**src/rtl/goc_rx_pkg.sv**
```systemverilog
// Shared definitions for the GOC receive path: state encodings and default sizes.
package goc_rx_pkg;

    localparam int GOC_CNT_W       = 22;
    localparam int GOC_SYNC_STAGES = 2;

    typedef enum logic [2:0] {
        ST_IDLE      = 3'd0,
        ST_HIGH      = 3'd1,
        ST_LOW       = 3'd2,
        ST_END       = 3'd3,
        ST_ABORT     = 3'd4,
        ST_WAIT_IDLE = 3'd5
    } goc_rx_state_e;

endpackage

```
**src/rtl/goc_rx_if.sv**
```systemverilog
// Framed byte stream from the GOC receiver towards the bus_interface / ICE message path.
interface goc_rx_if;

    logic [7:0] rx_data;
    logic       rx_data_valid;
    logic       rx_frame_valid;
    logic       rx_frame_done;
    logic       rx_frame_err;

    modport master (
        output rx_data,
        output rx_data_valid,
        output rx_frame_valid,
        output rx_frame_done,
        output rx_frame_err
    );

    modport slave (
        input rx_data,
        input rx_data_valid,
        input rx_frame_valid,
        input rx_frame_done,
        input rx_frame_err
    );

endinterface

```
**src/rtl/goc_edge_sync.sv**
```systemverilog
// Metastability synchroniser for an asynchronous GOC pad, polarity removal and
// registered rise/fall strobes aligned with the registered line level.
module goc_edge_sync #(
    parameter int SYNC_STAGES = 2
) (
    input  logic clk,
    input  logic reset,
    input  logic pad,
    input  logic polarity,
    output logic level,
    output logic rise,
    output logic fall
);

    logic [SYNC_STAGES-1:0] sync_q;
    logic                   line;

    assign line = sync_q[SYNC_STAGES-1] ^ polarity;

    always_ff @(posedge clk) begin
        if (reset) begin
            sync_q <= '0;
            level  <= 1'b0;
            rise   <= 1'b0;
            fall   <= 1'b0;
        end else begin
            // NOTE: non-blocking assignments let every flop sample the pre-edge value, which is what makes this a shift chain.
            sync_q <= {sync_q[SYNC_STAGES-2:0], pad};
            level  <= line;
            rise   <= line & ~level;
            fall   <= ~line & level;
        end
    end

endmodule

```
**src/rtl/goc_rx.sv**
```systemverilog
// GOC PWM receiver: measures high/low time of each bit, rebuilds bytes MSB-first and
// frames them, with an idle-low line closing the frame.
module goc_rx
    import goc_rx_pkg::*;
#(
    parameter int CNT_W       = GOC_CNT_W,
    parameter int SYNC_STAGES = GOC_SYNC_STAGES
) (
    input  logic             clk,
    input  logic             reset,
    input  logic             GOC_PAD_IN,
    input  logic             goc_polarity,
    input  logic [CNT_W-1:0] goc_timeout,
    input  logic [CNT_W-1:0] goc_min_pulse,
    goc_rx_if.master         rx
);

    localparam logic [CNT_W-1:0] CNT_MAX  = '1;
    localparam logic [CNT_W-1:0] CNT_ONE  = {{(CNT_W-1){1'b0}}, 1'b1};
    localparam int               SETTLE_W = $clog2(SYNC_STAGES + 3);
    localparam logic [SETTLE_W-1:0] SETTLE_MAX = SETTLE_W'(SYNC_STAGES + 2);
    localparam logic [SETTLE_W-1:0] SETTLE_ONE = SETTLE_W'(1);

    logic level, rise, fall;

    goc_edge_sync #(.SYNC_STAGES(SYNC_STAGES)) u_edge_sync (
        .clk      (clk),
        .reset    (reset),
        .pad      (GOC_PAD_IN),
        .polarity (goc_polarity),
        .level    (level),
        .rise     (rise),
        .fall     (fall)
    );

    goc_rx_state_e       state;
    logic [CNT_W-1:0]    hi_cnt, lo_cnt;
    logic [CNT_W:0]      ref_period;
    logic [7:0]          shreg;
    logic [2:0]          bit_cnt;
    logic                have_period;
    logic                done_pend;
    logic [SETTLE_W-1:0] settle_cnt;

    logic [CNT_W-1:0] timeout_eff, hi_inc, lo_inc;
    logic [CNT_W:0]   period_sum;
    logic             glitch_hi, glitch_lo, settled;
    logic             rise_bit, end_bit;
    logic [7:0]       rise_byte, end_byte;

    assign timeout_eff = (goc_timeout == '0) ? CNT_ONE : goc_timeout;
    assign hi_inc      = (hi_cnt == CNT_MAX) ? hi_cnt : hi_cnt + CNT_ONE;
    assign lo_inc      = (lo_cnt == CNT_MAX) ? lo_cnt : lo_cnt + CNT_ONE;
    assign glitch_hi   = (goc_min_pulse != '0) && (hi_cnt < goc_min_pulse);
    assign glitch_lo   = (goc_min_pulse != '0) && (lo_cnt < goc_min_pulse);
    // Two saturated CNT_W counters always fit in CNT_W+1 bits, so the sum cannot wrap.
    assign period_sum  = {1'b0, hi_cnt} + {1'b0, lo_cnt};
    assign rise_bit    = hi_cnt > lo_cnt;
    assign end_bit     = {hi_cnt, 1'b0} > ref_period;
    assign rise_byte   = {shreg[6:0], rise_bit};
    assign end_byte    = {shreg[6:0], end_bit};
    assign settled     = settle_cnt == SETTLE_MAX;

    // Covers the synchroniser fill after reset: a line seen high in this window was high at release.
    always_ff @(posedge clk) begin
        if (reset) begin
            settle_cnt <= '0;
        end else if (!settled) begin
            settle_cnt <= settle_cnt + SETTLE_ONE;
        end
    end

    always_ff @(posedge clk) begin
        if (reset) begin
            state             <= ST_IDLE;
            hi_cnt            <= '0;
            lo_cnt            <= '0;
            ref_period        <= '0;
            shreg             <= '0;
            bit_cnt           <= '0;
            have_period       <= 1'b0;
            done_pend         <= 1'b0;
            rx.rx_data        <= 8'h00;
            rx.rx_data_valid  <= 1'b0;
            rx.rx_frame_valid <= 1'b0;
            rx.rx_frame_done  <= 1'b0;
            rx.rx_frame_err   <= 1'b0;
        end else begin
            rx.rx_data_valid <= 1'b0;
            rx.rx_frame_done <= 1'b0;
            rx.rx_frame_err  <= 1'b0;

            unique case (state)
                ST_IDLE: begin
                    if (done_pend) begin
                        rx.rx_frame_done <= 1'b1;
                        done_pend        <= 1'b0;
                    end
                    if (!settled) begin
                        if (level || rise) begin
                            state  <= ST_WAIT_IDLE;
                            lo_cnt <= '0;
                        end
                    end else if (rise) begin
                        state             <= ST_HIGH;
                        rx.rx_frame_valid <= 1'b1;
                        hi_cnt            <= CNT_ONE;
                        lo_cnt            <= '0;
                        ref_period        <= '0;
                        have_period       <= 1'b0;
                        shreg             <= '0;
                        bit_cnt           <= '0;
                    end
                end

                ST_HIGH: begin
                    if (fall) begin
                        if (glitch_hi) begin
                            state <= ST_ABORT;
                        end else begin
                            state  <= ST_LOW;
                            lo_cnt <= CNT_ONE;
                        end
                    end else if (hi_cnt >= timeout_eff) begin
                        state <= ST_ABORT;
                    end else begin
                        hi_cnt <= hi_inc;
                    end
                end

                ST_LOW: begin
                    if (rise) begin
                        if (glitch_lo) begin
                            state <= ST_ABORT;
                        end else begin
                            shreg       <= rise_byte;
                            bit_cnt     <= bit_cnt + 3'd1;
                            ref_period  <= period_sum;
                            have_period <= 1'b1;
                            hi_cnt      <= CNT_ONE;
                            lo_cnt      <= '0;
                            state       <= ST_HIGH;
                            if (bit_cnt == 3'd7) begin
                                rx.rx_data       <= rise_byte;
                                rx.rx_data_valid <= 1'b1;
                            end
                        end
                    end else if (lo_cnt >= timeout_eff) begin
                        state <= ST_END;
                    end else begin
                        lo_cnt <= lo_inc;
                    end
                end

                ST_END: begin
                    if (have_period && bit_cnt == 3'd7) begin
                        rx.rx_data       <= end_byte;
                        rx.rx_data_valid <= 1'b1;
                        done_pend        <= 1'b1;
                    end else begin
                        rx.rx_frame_err <= 1'b1;
                    end
                    rx.rx_frame_valid <= 1'b0;
                    shreg             <= '0;
                    bit_cnt           <= '0;
                    have_period       <= 1'b0;
                    state             <= ST_IDLE;
                end

                ST_ABORT: begin
                    rx.rx_frame_err   <= 1'b1;
                    rx.rx_frame_valid <= 1'b0;
                    shreg             <= '0;
                    bit_cnt           <= '0;
                    have_period       <= 1'b0;
                    lo_cnt            <= '0;
                    state             <= ST_WAIT_IDLE;
                end

                ST_WAIT_IDLE: begin
                    if (level || fall) begin
                        lo_cnt <= '0;
                    end else if (lo_cnt >= timeout_eff) begin
                        state <= ST_IDLE;
                    end else begin
                        lo_cnt <= lo_inc;
                    end
                end

                default: state <= ST_IDLE;
            endcase
        end
    end

endmodule

```
**src/flat_wrapper.sv**
```systemverilog
// flat-port wrapper written by rule: the top's interface ports become plain ports
module goc_rx_flat import goc_rx_pkg::*;
#(
    parameter int CNT_W       = GOC_CNT_W,
    parameter int SYNC_STAGES = GOC_SYNC_STAGES
)
  (clk, reset, GOC_PAD_IN, goc_polarity, goc_timeout, goc_min_pulse, rx_rx_data, rx_rx_data_valid, rx_rx_frame_valid, rx_rx_frame_done, rx_rx_frame_err);
  goc_rx_if rx_i ();
  input  logic clk;
  input  logic reset;
  input  logic GOC_PAD_IN;
  input  logic goc_polarity;
  input  logic [CNT_W-1:0] goc_timeout;
  input  logic [CNT_W-1:0] goc_min_pulse;
  output wire logic [$bits(rx_i.rx_data)-1:0] rx_rx_data;
  output wire logic [$bits(rx_i.rx_data_valid)-1:0] rx_rx_data_valid;
  output wire logic [$bits(rx_i.rx_frame_valid)-1:0] rx_rx_frame_valid;
  output wire logic [$bits(rx_i.rx_frame_done)-1:0] rx_rx_frame_done;
  output wire logic [$bits(rx_i.rx_frame_err)-1:0] rx_rx_frame_err;
  assign rx_rx_data = rx_i.rx_data;
  assign rx_rx_data_valid = rx_i.rx_data_valid;
  assign rx_rx_frame_valid = rx_i.rx_frame_valid;
  assign rx_rx_frame_done = rx_i.rx_frame_done;
  assign rx_rx_frame_err = rx_i.rx_frame_err;
  goc_rx #(.CNT_W(CNT_W), .SYNC_STAGES(SYNC_STAGES)) u_core (.clk(clk), .reset(reset), .GOC_PAD_IN(GOC_PAD_IN), .goc_polarity(goc_polarity), .goc_timeout(goc_timeout), .goc_min_pulse(goc_min_pulse), .rx(rx_i));
endmodule
```
**config.mk**
```make
export PLATFORM = ihp-sg13g2
export DESIGN_NAME = goc_rx_flat
export DESIGN_NICKNAME = d
export VERILOG_FILES = /design/src/rtl/goc_rx_pkg.sv /design/src/rtl/goc_rx_if.sv /design/src/rtl/goc_edge_sync.sv /design/src/rtl/goc_rx.sv /design/src/flat_wrapper.sv
export SDC_FILE = /design/constraint.sdc
export NUM_CORES = 1
export LEC_CHECK = 0
export ABC_AREA = 1
export CAP_MARGIN = 5
export CORE_ASPECT_RATIO = 0.8
export CORE_MARGIN = 30
export CORE_UTILIZATION = 59
export CTS_CLUSTER_DIAMETER = 40
export DETAILED_ROUTE_END_ITERATION = 8
export DONT_BUFFER_PORTS = 1
export PLACE_DENSITY = 0.85
export SLEW_MARGIN = 20
export SYNTH_ARGS = -nofsm -noshare
export SYNTH_HDL_FRONTEND = slang
export SYNTH_SLANG_ARGS = --single-unit
```
**constraint.sdc**
```tcl
create_clock -name clk -period 2.1 [get_ports clk]
set_input_delay 0.105 -clock clk [delete_from_list [all_inputs] [get_ports clk]]
set_output_delay 0.105 -clock clk [all_outputs]
set_load 0.05 [all_outputs]
```
==> summary.txt, run 1 <==
fin worst setup slack: -0.927 ns
Rel. slew slack: 78.3%
via count: 13067
clock-pin slew on the worst setup and hold paths: 0.03 ns
post-layout min period: 3.03 ns
drt pass-1 iters: 5
Lkg Pwr: 436 nW
Worst R2R End: u_core.ref_period[22]
WL Metal4: 14500 um
max-fanout violation count: 2
Setup TNS: -47.90 ns
initial antenna violation count: 0
status: complete, but fails checks
vias in the first global route: 11218
flop-to-flop setup slack: -0.93 ns
Ports: 60
Avg Cell Area, Syn: 11.5 um2
detailed placement HPWL: 29000 um
initial DRC count: 2060
sequential area share after synthesis: 34.0%
worst hold path class: in2reg
Crit path largest cell delay: 0.22 ns
Worst Setup EP: u_core.ref_period[22]
Worst R2R Start: u_core.hi_cnt[3]
worst-case clock skew: 0.00549 ns
worst-skew pair later-pin latency: 0.31 ns
Final Hold Viols: 0
post-route ant nets: 0
initial core utilization: 59.7%
DR vias/cell: 7.08
WP data required: 2.29 ns
tapcell count: 0
pre-CTS setup slack: -0.380 ns
post-synth top area share: 34.0%
Root Buffer: buf_8
Hold Path Stages: 4
Clock H-tree levels: 4
Metal3 WL: 22500 um
CTS tree: done
Die ar.: 47600 um2
CP Depth: 28
internal power: 5.63 mW
CTS buffer count: 17
Hold WS: 0.0799 ns
area of the core: 24600 um2
Mapped Cells: 1278
row count: 37
CTS sink count: 102
final setup vio count: 89
Fillers: 729
WP buf/inv: 3
Crit path top cell by count: nand2_2
RSZ-0062 raised after global routing: true
Worst Setup SP: u_core.hi_cnt[3]
nets: 1886
final wirelength: 61100 um
Congestion Overflow GR: 0
Remaining DRCs: 0
gp weighted congestion: 0.500
share of cells above drive strength 1: 16.9%
maximum clock rate: 0.330 GHz
share of power burned in registers: 33.1%
wire length on Metal2: 22700 um
Port-buffer cells: 0
die height: 201 um
Worst R2R Path Depth: 28
ranking of synthesized cells by area: dfrbpq_1 34%, nand2_1 11%, a21oi_1 7.8%
Seq cells post-synth: 102
largest delay contributor family on the critical path: simple AND/OR/NAND/NOR gates
Top FF cell, synth: dfrbpq_1
sw frac: 38.9%
cell taking the most area after synthesis: dfrbpq_1
Gate power share: 47.1%
Clock Power Share: 19.8%
Max VDD drop: 15.5 mV
Critical-path top delay cell: nand3_1
Pins Over Slew Limit: 0
synth warn: 1
antenna cells: 0
Synth cell types: 30
failing checks: max-fanout violations, negative setup slack
pin count of the biggest net entering global routing: 53
actual slew at the worst max-slew pin: 0.545 ns
total track usage: 14.2%
crit end category: flop
Clock Path Buffers: 2
Layout area overhead: 42.3%
Final Cycle Share: 144%
Worst setup SP type: flop
Setup CP Type: reg2reg
net load switching power: 3.59 mW
DR WL/cell: 33.1 um
global-route wire length before repair: 76900 um
CP max FO: 3
synthesized cell area: 14700 um2
Die Wd: 237 um
max_cap viols: 0
Power Density: 440 nW/um2
arrival time worst endpoint: 3.21 ns
## per-stage QoR
stage	total power [mW]	instances	utilization (%)	instance area [um2]
2_1_floorplan	4.92	1379	-	15400
3_3_place_gp	5.80	1561	68.2	16800
3_5_place_dp	5.87	1561	68.2	16800
4_1_cts	7.93	1851	81.3	20000
5_1_grt	9.40	1846	85.0	20900
6_report	9.21	1846	85.0	20900
## state kept, by name, summed over array words and instances (netlist names)
name	flops
u_core.rx.rx_frame_done	1
u_core.u_edge_sync.fall	1
u_core.rx.rx_frame_err	1
u_core.hi_cnt	22
u_core.state	3
u_core.done_pend	1
u_core.bit_cnt	3
u_core.u_edge_sync.rise	1
u_core.rx.rx_data_valid	1
u_core.rx.rx_data	8
u_core.u_edge_sync.level	1
u_core.settle_cnt	3
u_core.shreg	7
u_core.rx.rx_frame_valid	1
u_core.have_period	1
u_core.ref_period	23
u_core.u_edge_sync.sync_q	2
u_core.lo_cnt	22
## kinds of logic after synthesis
logic type | share of synthesized area (%)
other | 0.0493
DFF | 34.0
AOI/OAI and AO/OA | 18.5
buffers and inverters | 13.0
and+or+nand+nor | 33.6
xor gates and xnor gates | 0.888
## placed cells by master (no fill, tap or decap), types with 23 or more instances in the layout
master,count
dfrbpq_1,97
a21oi_1,83
buf_16,23
nor3_1,28
a22oi_1,53
o21ai_1,74
a21oi_2,43
buf_8,32
nor2_2,44
nand2_2,61
buf_2,43
inv_2,28
inv_1,200
tiehi,102
nand2_1,168
nand3_1,71
nor2_1,130
buf_1,410
## power groups by stage
| stage | Clock, mW | Combinational (mW) | Sequential [mW] |
|---|---|---|---|
| finish | 1.83 | 4.34 | 3.05 |
| global route | 1.88 | 4.46 | 3.06 |
| CTS | 1.78 | 3.13 | 3.02 |
| detailed placement | 0 | 2.83 | 3.04 |
| global placement | 0 | 2.77 | 3.03 |
| floorplan | 0 | 1.93 | 2.99 |
## metal layers
layer	global-route usage, %	up-vias	part of all wire (%)
Metal5	0.0882	-	2.3
Metal2	33.5	5635	37
Metal1	-	5256	-
Metal3	20.2	1919	37
Metal4	4.89	257	24
## cell usage after synthesis, types with 19 or more instances
master    instances
nor3_1           46
a22oi_1          53
nand2b_1         21
nor2_1          157
o21ai_1          74
inv_1           202
buf_1            38
inv_2            19
nand2_1         219
a21oi_1         126
nand4_1          19
dfrbpq_1        102
nand3_1          71
## area by class of cell
class                           count  area [um2]  share of cell area, %
Clock buffer                       17         749                   3.58
Clock inverter                     10        54.4                  0.260
Inverter                          222        1280                   6.12
Multi-Input combinational cell    887        8460                   40.4
Sequential cell                   102        5010                   23.9
Tie cell                          102         740                   3.54
Timing Repair Buffer              506        4650                   22.2
## worst min-delay path by stage
stage | start | endpoint | slack [ns]
floorplan | GOC_PAD_IN | u_core.u_edge_sync.sync_q[0] | 0.20
global placement | reset | u_core.u_edge_sync.sync_q[0] | 0.19
detailed placement | reset | u_core.u_edge_sync.sync_q[0] | 0.19
CTS | reset | u_core.ref_period[3] | -0.13
global route | reset | u_core.lo_cnt[19] | 0.06
finish | reset | u_core.lo_cnt[19] | 0.08
## worst min-delay path, stage by stage
cell and delay [ns]:
a21oi_2 0.04, inv_4 0.08, buf_8 0.10, nor2_1 0.03
## what timing repair did
| item | in CTS | in global routing |
|---|---|---|
| gates resized for setup | 89 | 164 |
| hold endpoints to repair | 50 | 40 |
| setup endpoints to repair | 85 | 90 |
| hold buffers | 11 | 2 |
| pin swaps | 48 | 81 |
| setup buffers | 266 | 91 |
| cloned | 0 | 0 |
Note: power is estimated with default switching activity, not from simulation.
==> run 2, diff against run 1 <==
--- a/config.mk
+++ b/config.mk
@@ -13,7 +13,7 @@
 export CTS_CLUSTER_DIAMETER = 40
 export DETAILED_ROUTE_END_ITERATION = 8
 export DONT_BUFFER_PORTS = 1
-export PLACE_DENSITY = 0.85
+export PLACE_DENSITY = 0.79
 export SLEW_MARGIN = 20
 export SYNTH_ARGS = -nofsm -noshare
 export SYNTH_HDL_FRONTEND = slang
==> run 2 against run 1 <==
  * Final cell count shrank 6.5%
  * Non-clock buffer count shrank 120
  * The run still ends with max-fanout violations, negative setup slack unresolved
  * Hold slack lost 0.046 ns
  * Maximum frequency grew 14%
  * Combinational power shrank 13%
==> summary.txt, run 2 (same netlist as run 1, synthesis figures left out) <==
via count: 10649 (-19%)
Pins Over Slew Limit: 0 (unchanged)
detailed placement HPWL: 29800 um (+2.5%)
pre-CTS setup slack: -0.576 ns (-0.196 ns)
WP data required: 2.28 ns (about the same)
Largest regs: u_core.ref_period: 23 flops, u_core.hi_cnt: 22 flops, u_core.lo_cnt: 22 flops
worst-case clock skew: 0.00506 ns (-0.000438 ns)
nets: 1766 (-6.4%)
CTS sink count: 102 (unchanged)
Ports: 60 (unchanged)
antenna cells: 0 (unchanged)
Power Total: 8.61 mW (-6.6%)
Rel. slew slack: 81.1% (+2.8 points)
most common cell after layout, fill and taps aside: buf_1
initial DRC count: 878 (-57%)
crit end category: flop
DR vias/cell: 6.17 (-13%)
Largest register FFs: 23 (unchanged)
initial antenna violation count: 0 (unchanged)
CTS tree: done
arrival time worst endpoint: 2.83 ns (-0.38 ns)
fin worst setup slack: -0.549 ns (+0.378 ns)
Clock H-tree levels: 4 (unchanged)
pin count of the biggest net entering global routing: 53 (unchanged)
share of cells above drive strength 1: 16.6% (-0.27 points)
initial core utilization: 59.7% (unchanged)
Biggest register: u_core.ref_period
Final Hold Viols: 0 (unchanged)
Setup TNS: -31.13 ns (+16.76 ns)
Max VDD drop: 17.6 mV (+13%)
row count: 37 (unchanged)
flop-to-flop setup slack: -0.55 ns (+0.38 ns)
area of the core: 24600 um2 (unchanged)
worst-skew pair later-pin latency: 0.30 ns (about the same)
utilization after layout: 81.1% (-3.9 points)
final setup vio count: 88 (-1.1%)
clock-pin slew on the worst setup and hold paths: 0.03 ns (about the same)
post-route ant nets: 0 (unchanged)
maximum clock rate: 0.377 GHz (+14%)
post-layout min period: 2.65 ns (-0.378 ns)
Placed Cells: 1578 (+1.1%)
Lkg Pwr: 438 nW (+0.56%)
Remaining DRCs: 0 (unchanged)
actual slew at the worst max-slew pin: 0.475 ns (-0.0703 ns)
Layout Cells excl Fill: 1726 (-6.5%)
post-route cell area: 20000 um2 (-4.6%)
Port-buffer cells: 0 (unchanged)
total track usage: 10.8% (-3.3 points)
Die Wd: 237 um (unchanged)
max-fanout violation count: 2 (unchanged)
Final Cycle Share: 126% (-18 points)
total placed instance area: 16900 um2 (+0.67%)
failing checks: max-fanout violations, negative setup slack
vias in the first global route: 9489 (-15%)
Die ar.: 47600 um2 (unchanged)
Setup CP Type: reg2reg
Congestion Overflow GR: 0 (unchanged)
Worst setup SP type: flop
Layout area overhead: 35.8%
CP max FO: 4 (+1)
global-route wire length before repair: 60200 um (-22%)
final wirelength: 44300 um (-28%)
die height: 201 um (unchanged)
RSZ-0062 raised after global routing: true
Power Density: 431 nW/um2 (-2.1%)
Clock Path Buffers: 2 (unchanged)
Hold WS: 0.0343 ns (-0.0456 ns)
worst hold path class: in2reg
CTS buffer count: 17 (unchanged)
status: complete, but fails checks
Root Buffer: buf_8
max_cap viols: 0 (unchanged)
commonest non-fill, non-tap cells in the layout: 288 x buf_1, 201 x inv_1, 176 x nand2_1
DR WL/cell: 25.7 um (-23%)
drt pass-1 iters: 5 (unchanged)
tapcell count: 0 (unchanged)
gp weighted congestion: 0.508 (+1.6%)
[run 2: changes by cell type in the layout (fill, tap and decap cells not counted), sizes merged]
cell,previous run,this run
buf,512,392
[run 2: path summary, 6_finish.rpt]
kind,startpoint,endpoint,cells after the start
min,reset,u_core.state[0],3
max,u_core.hi_cnt[1],u_core.ref_period[20],26
min reg2reg,u_core.done_pend,u_core.rx.rx_frame_done,1
max reg2reg,u_core.hi_cnt[1],u_core.ref_period[20],26
[run 2: cell type report]
class / count / area (um2)
Multi-Input combinational cell: 887 / 8340
Sequential cell: 102 / 5010
Fill cell: 1000 / 4660
Timing Repair Buffer: 386 / 3800
Inverter: 222 / 1290
Clock buffer: 17 / 749
Tie cell: 102 / 740
Clock inverter: 10 / 54.4
[run 2: timing repair]
item / 4_1_cts / 5_1_grt
pin swaps: 25 / 82
hold buffers: 10 / 3
setup endpoints to repair: 89 / 90
setup buffers: 53 / 93
resized for setup: 67 / 156
hold endpoints to repair: 50 / 40
[run 2: worst max-delay path, cell delays in order, from the launching register on]
cell and delay [ns]:
dfrbpq_2 0.22, buf_8 0.09, nor2_2 0.04, o21ai_1 0.17
nand2_2 0.11, nand2_2 0.06, nand2_2 0.09, buf_2 0.11
nand3_1 0.07, nand3_1 0.12, nand2b_1 0.10, nand3_1 0.13
nand3_1 0.08, nand3_1 0.10, nand2b_1 0.07, nand3_1 0.09
nand2b_1 0.07, nand3_1 0.11, nand2b_1 0.07, nand3_1 0.10
nand2_1 0.08, nand3_1 0.11, nand2_2 0.07, buf_1 0.07
nand3_1 0.07, nand3_1 0.05, a21oi_1 0.06
[run 2: metal layers]
metal | GRT usage, % | up-vias | wire length (um)
Metal5 | 0 | - | 142
Metal4 | 0.634 | 28 | 5170
Metal3 | 17.7 | 796 | 19000
Metal1 | - | 5035 | -
Metal2 | 25.8 | 4790 | 20000
[run 2: power by group]
| group | switching (mW) | internal, mW | total [mW] |
|---|---|---|---|
| sequential | 0.133 | 2.91 | 3.05 |
| combinational | 2.24 | 1.51 | 3.76 |
| clock | 0.650 | 1.16 | 1.81 |
| total | 3.02 | 5.58 | 8.61 |
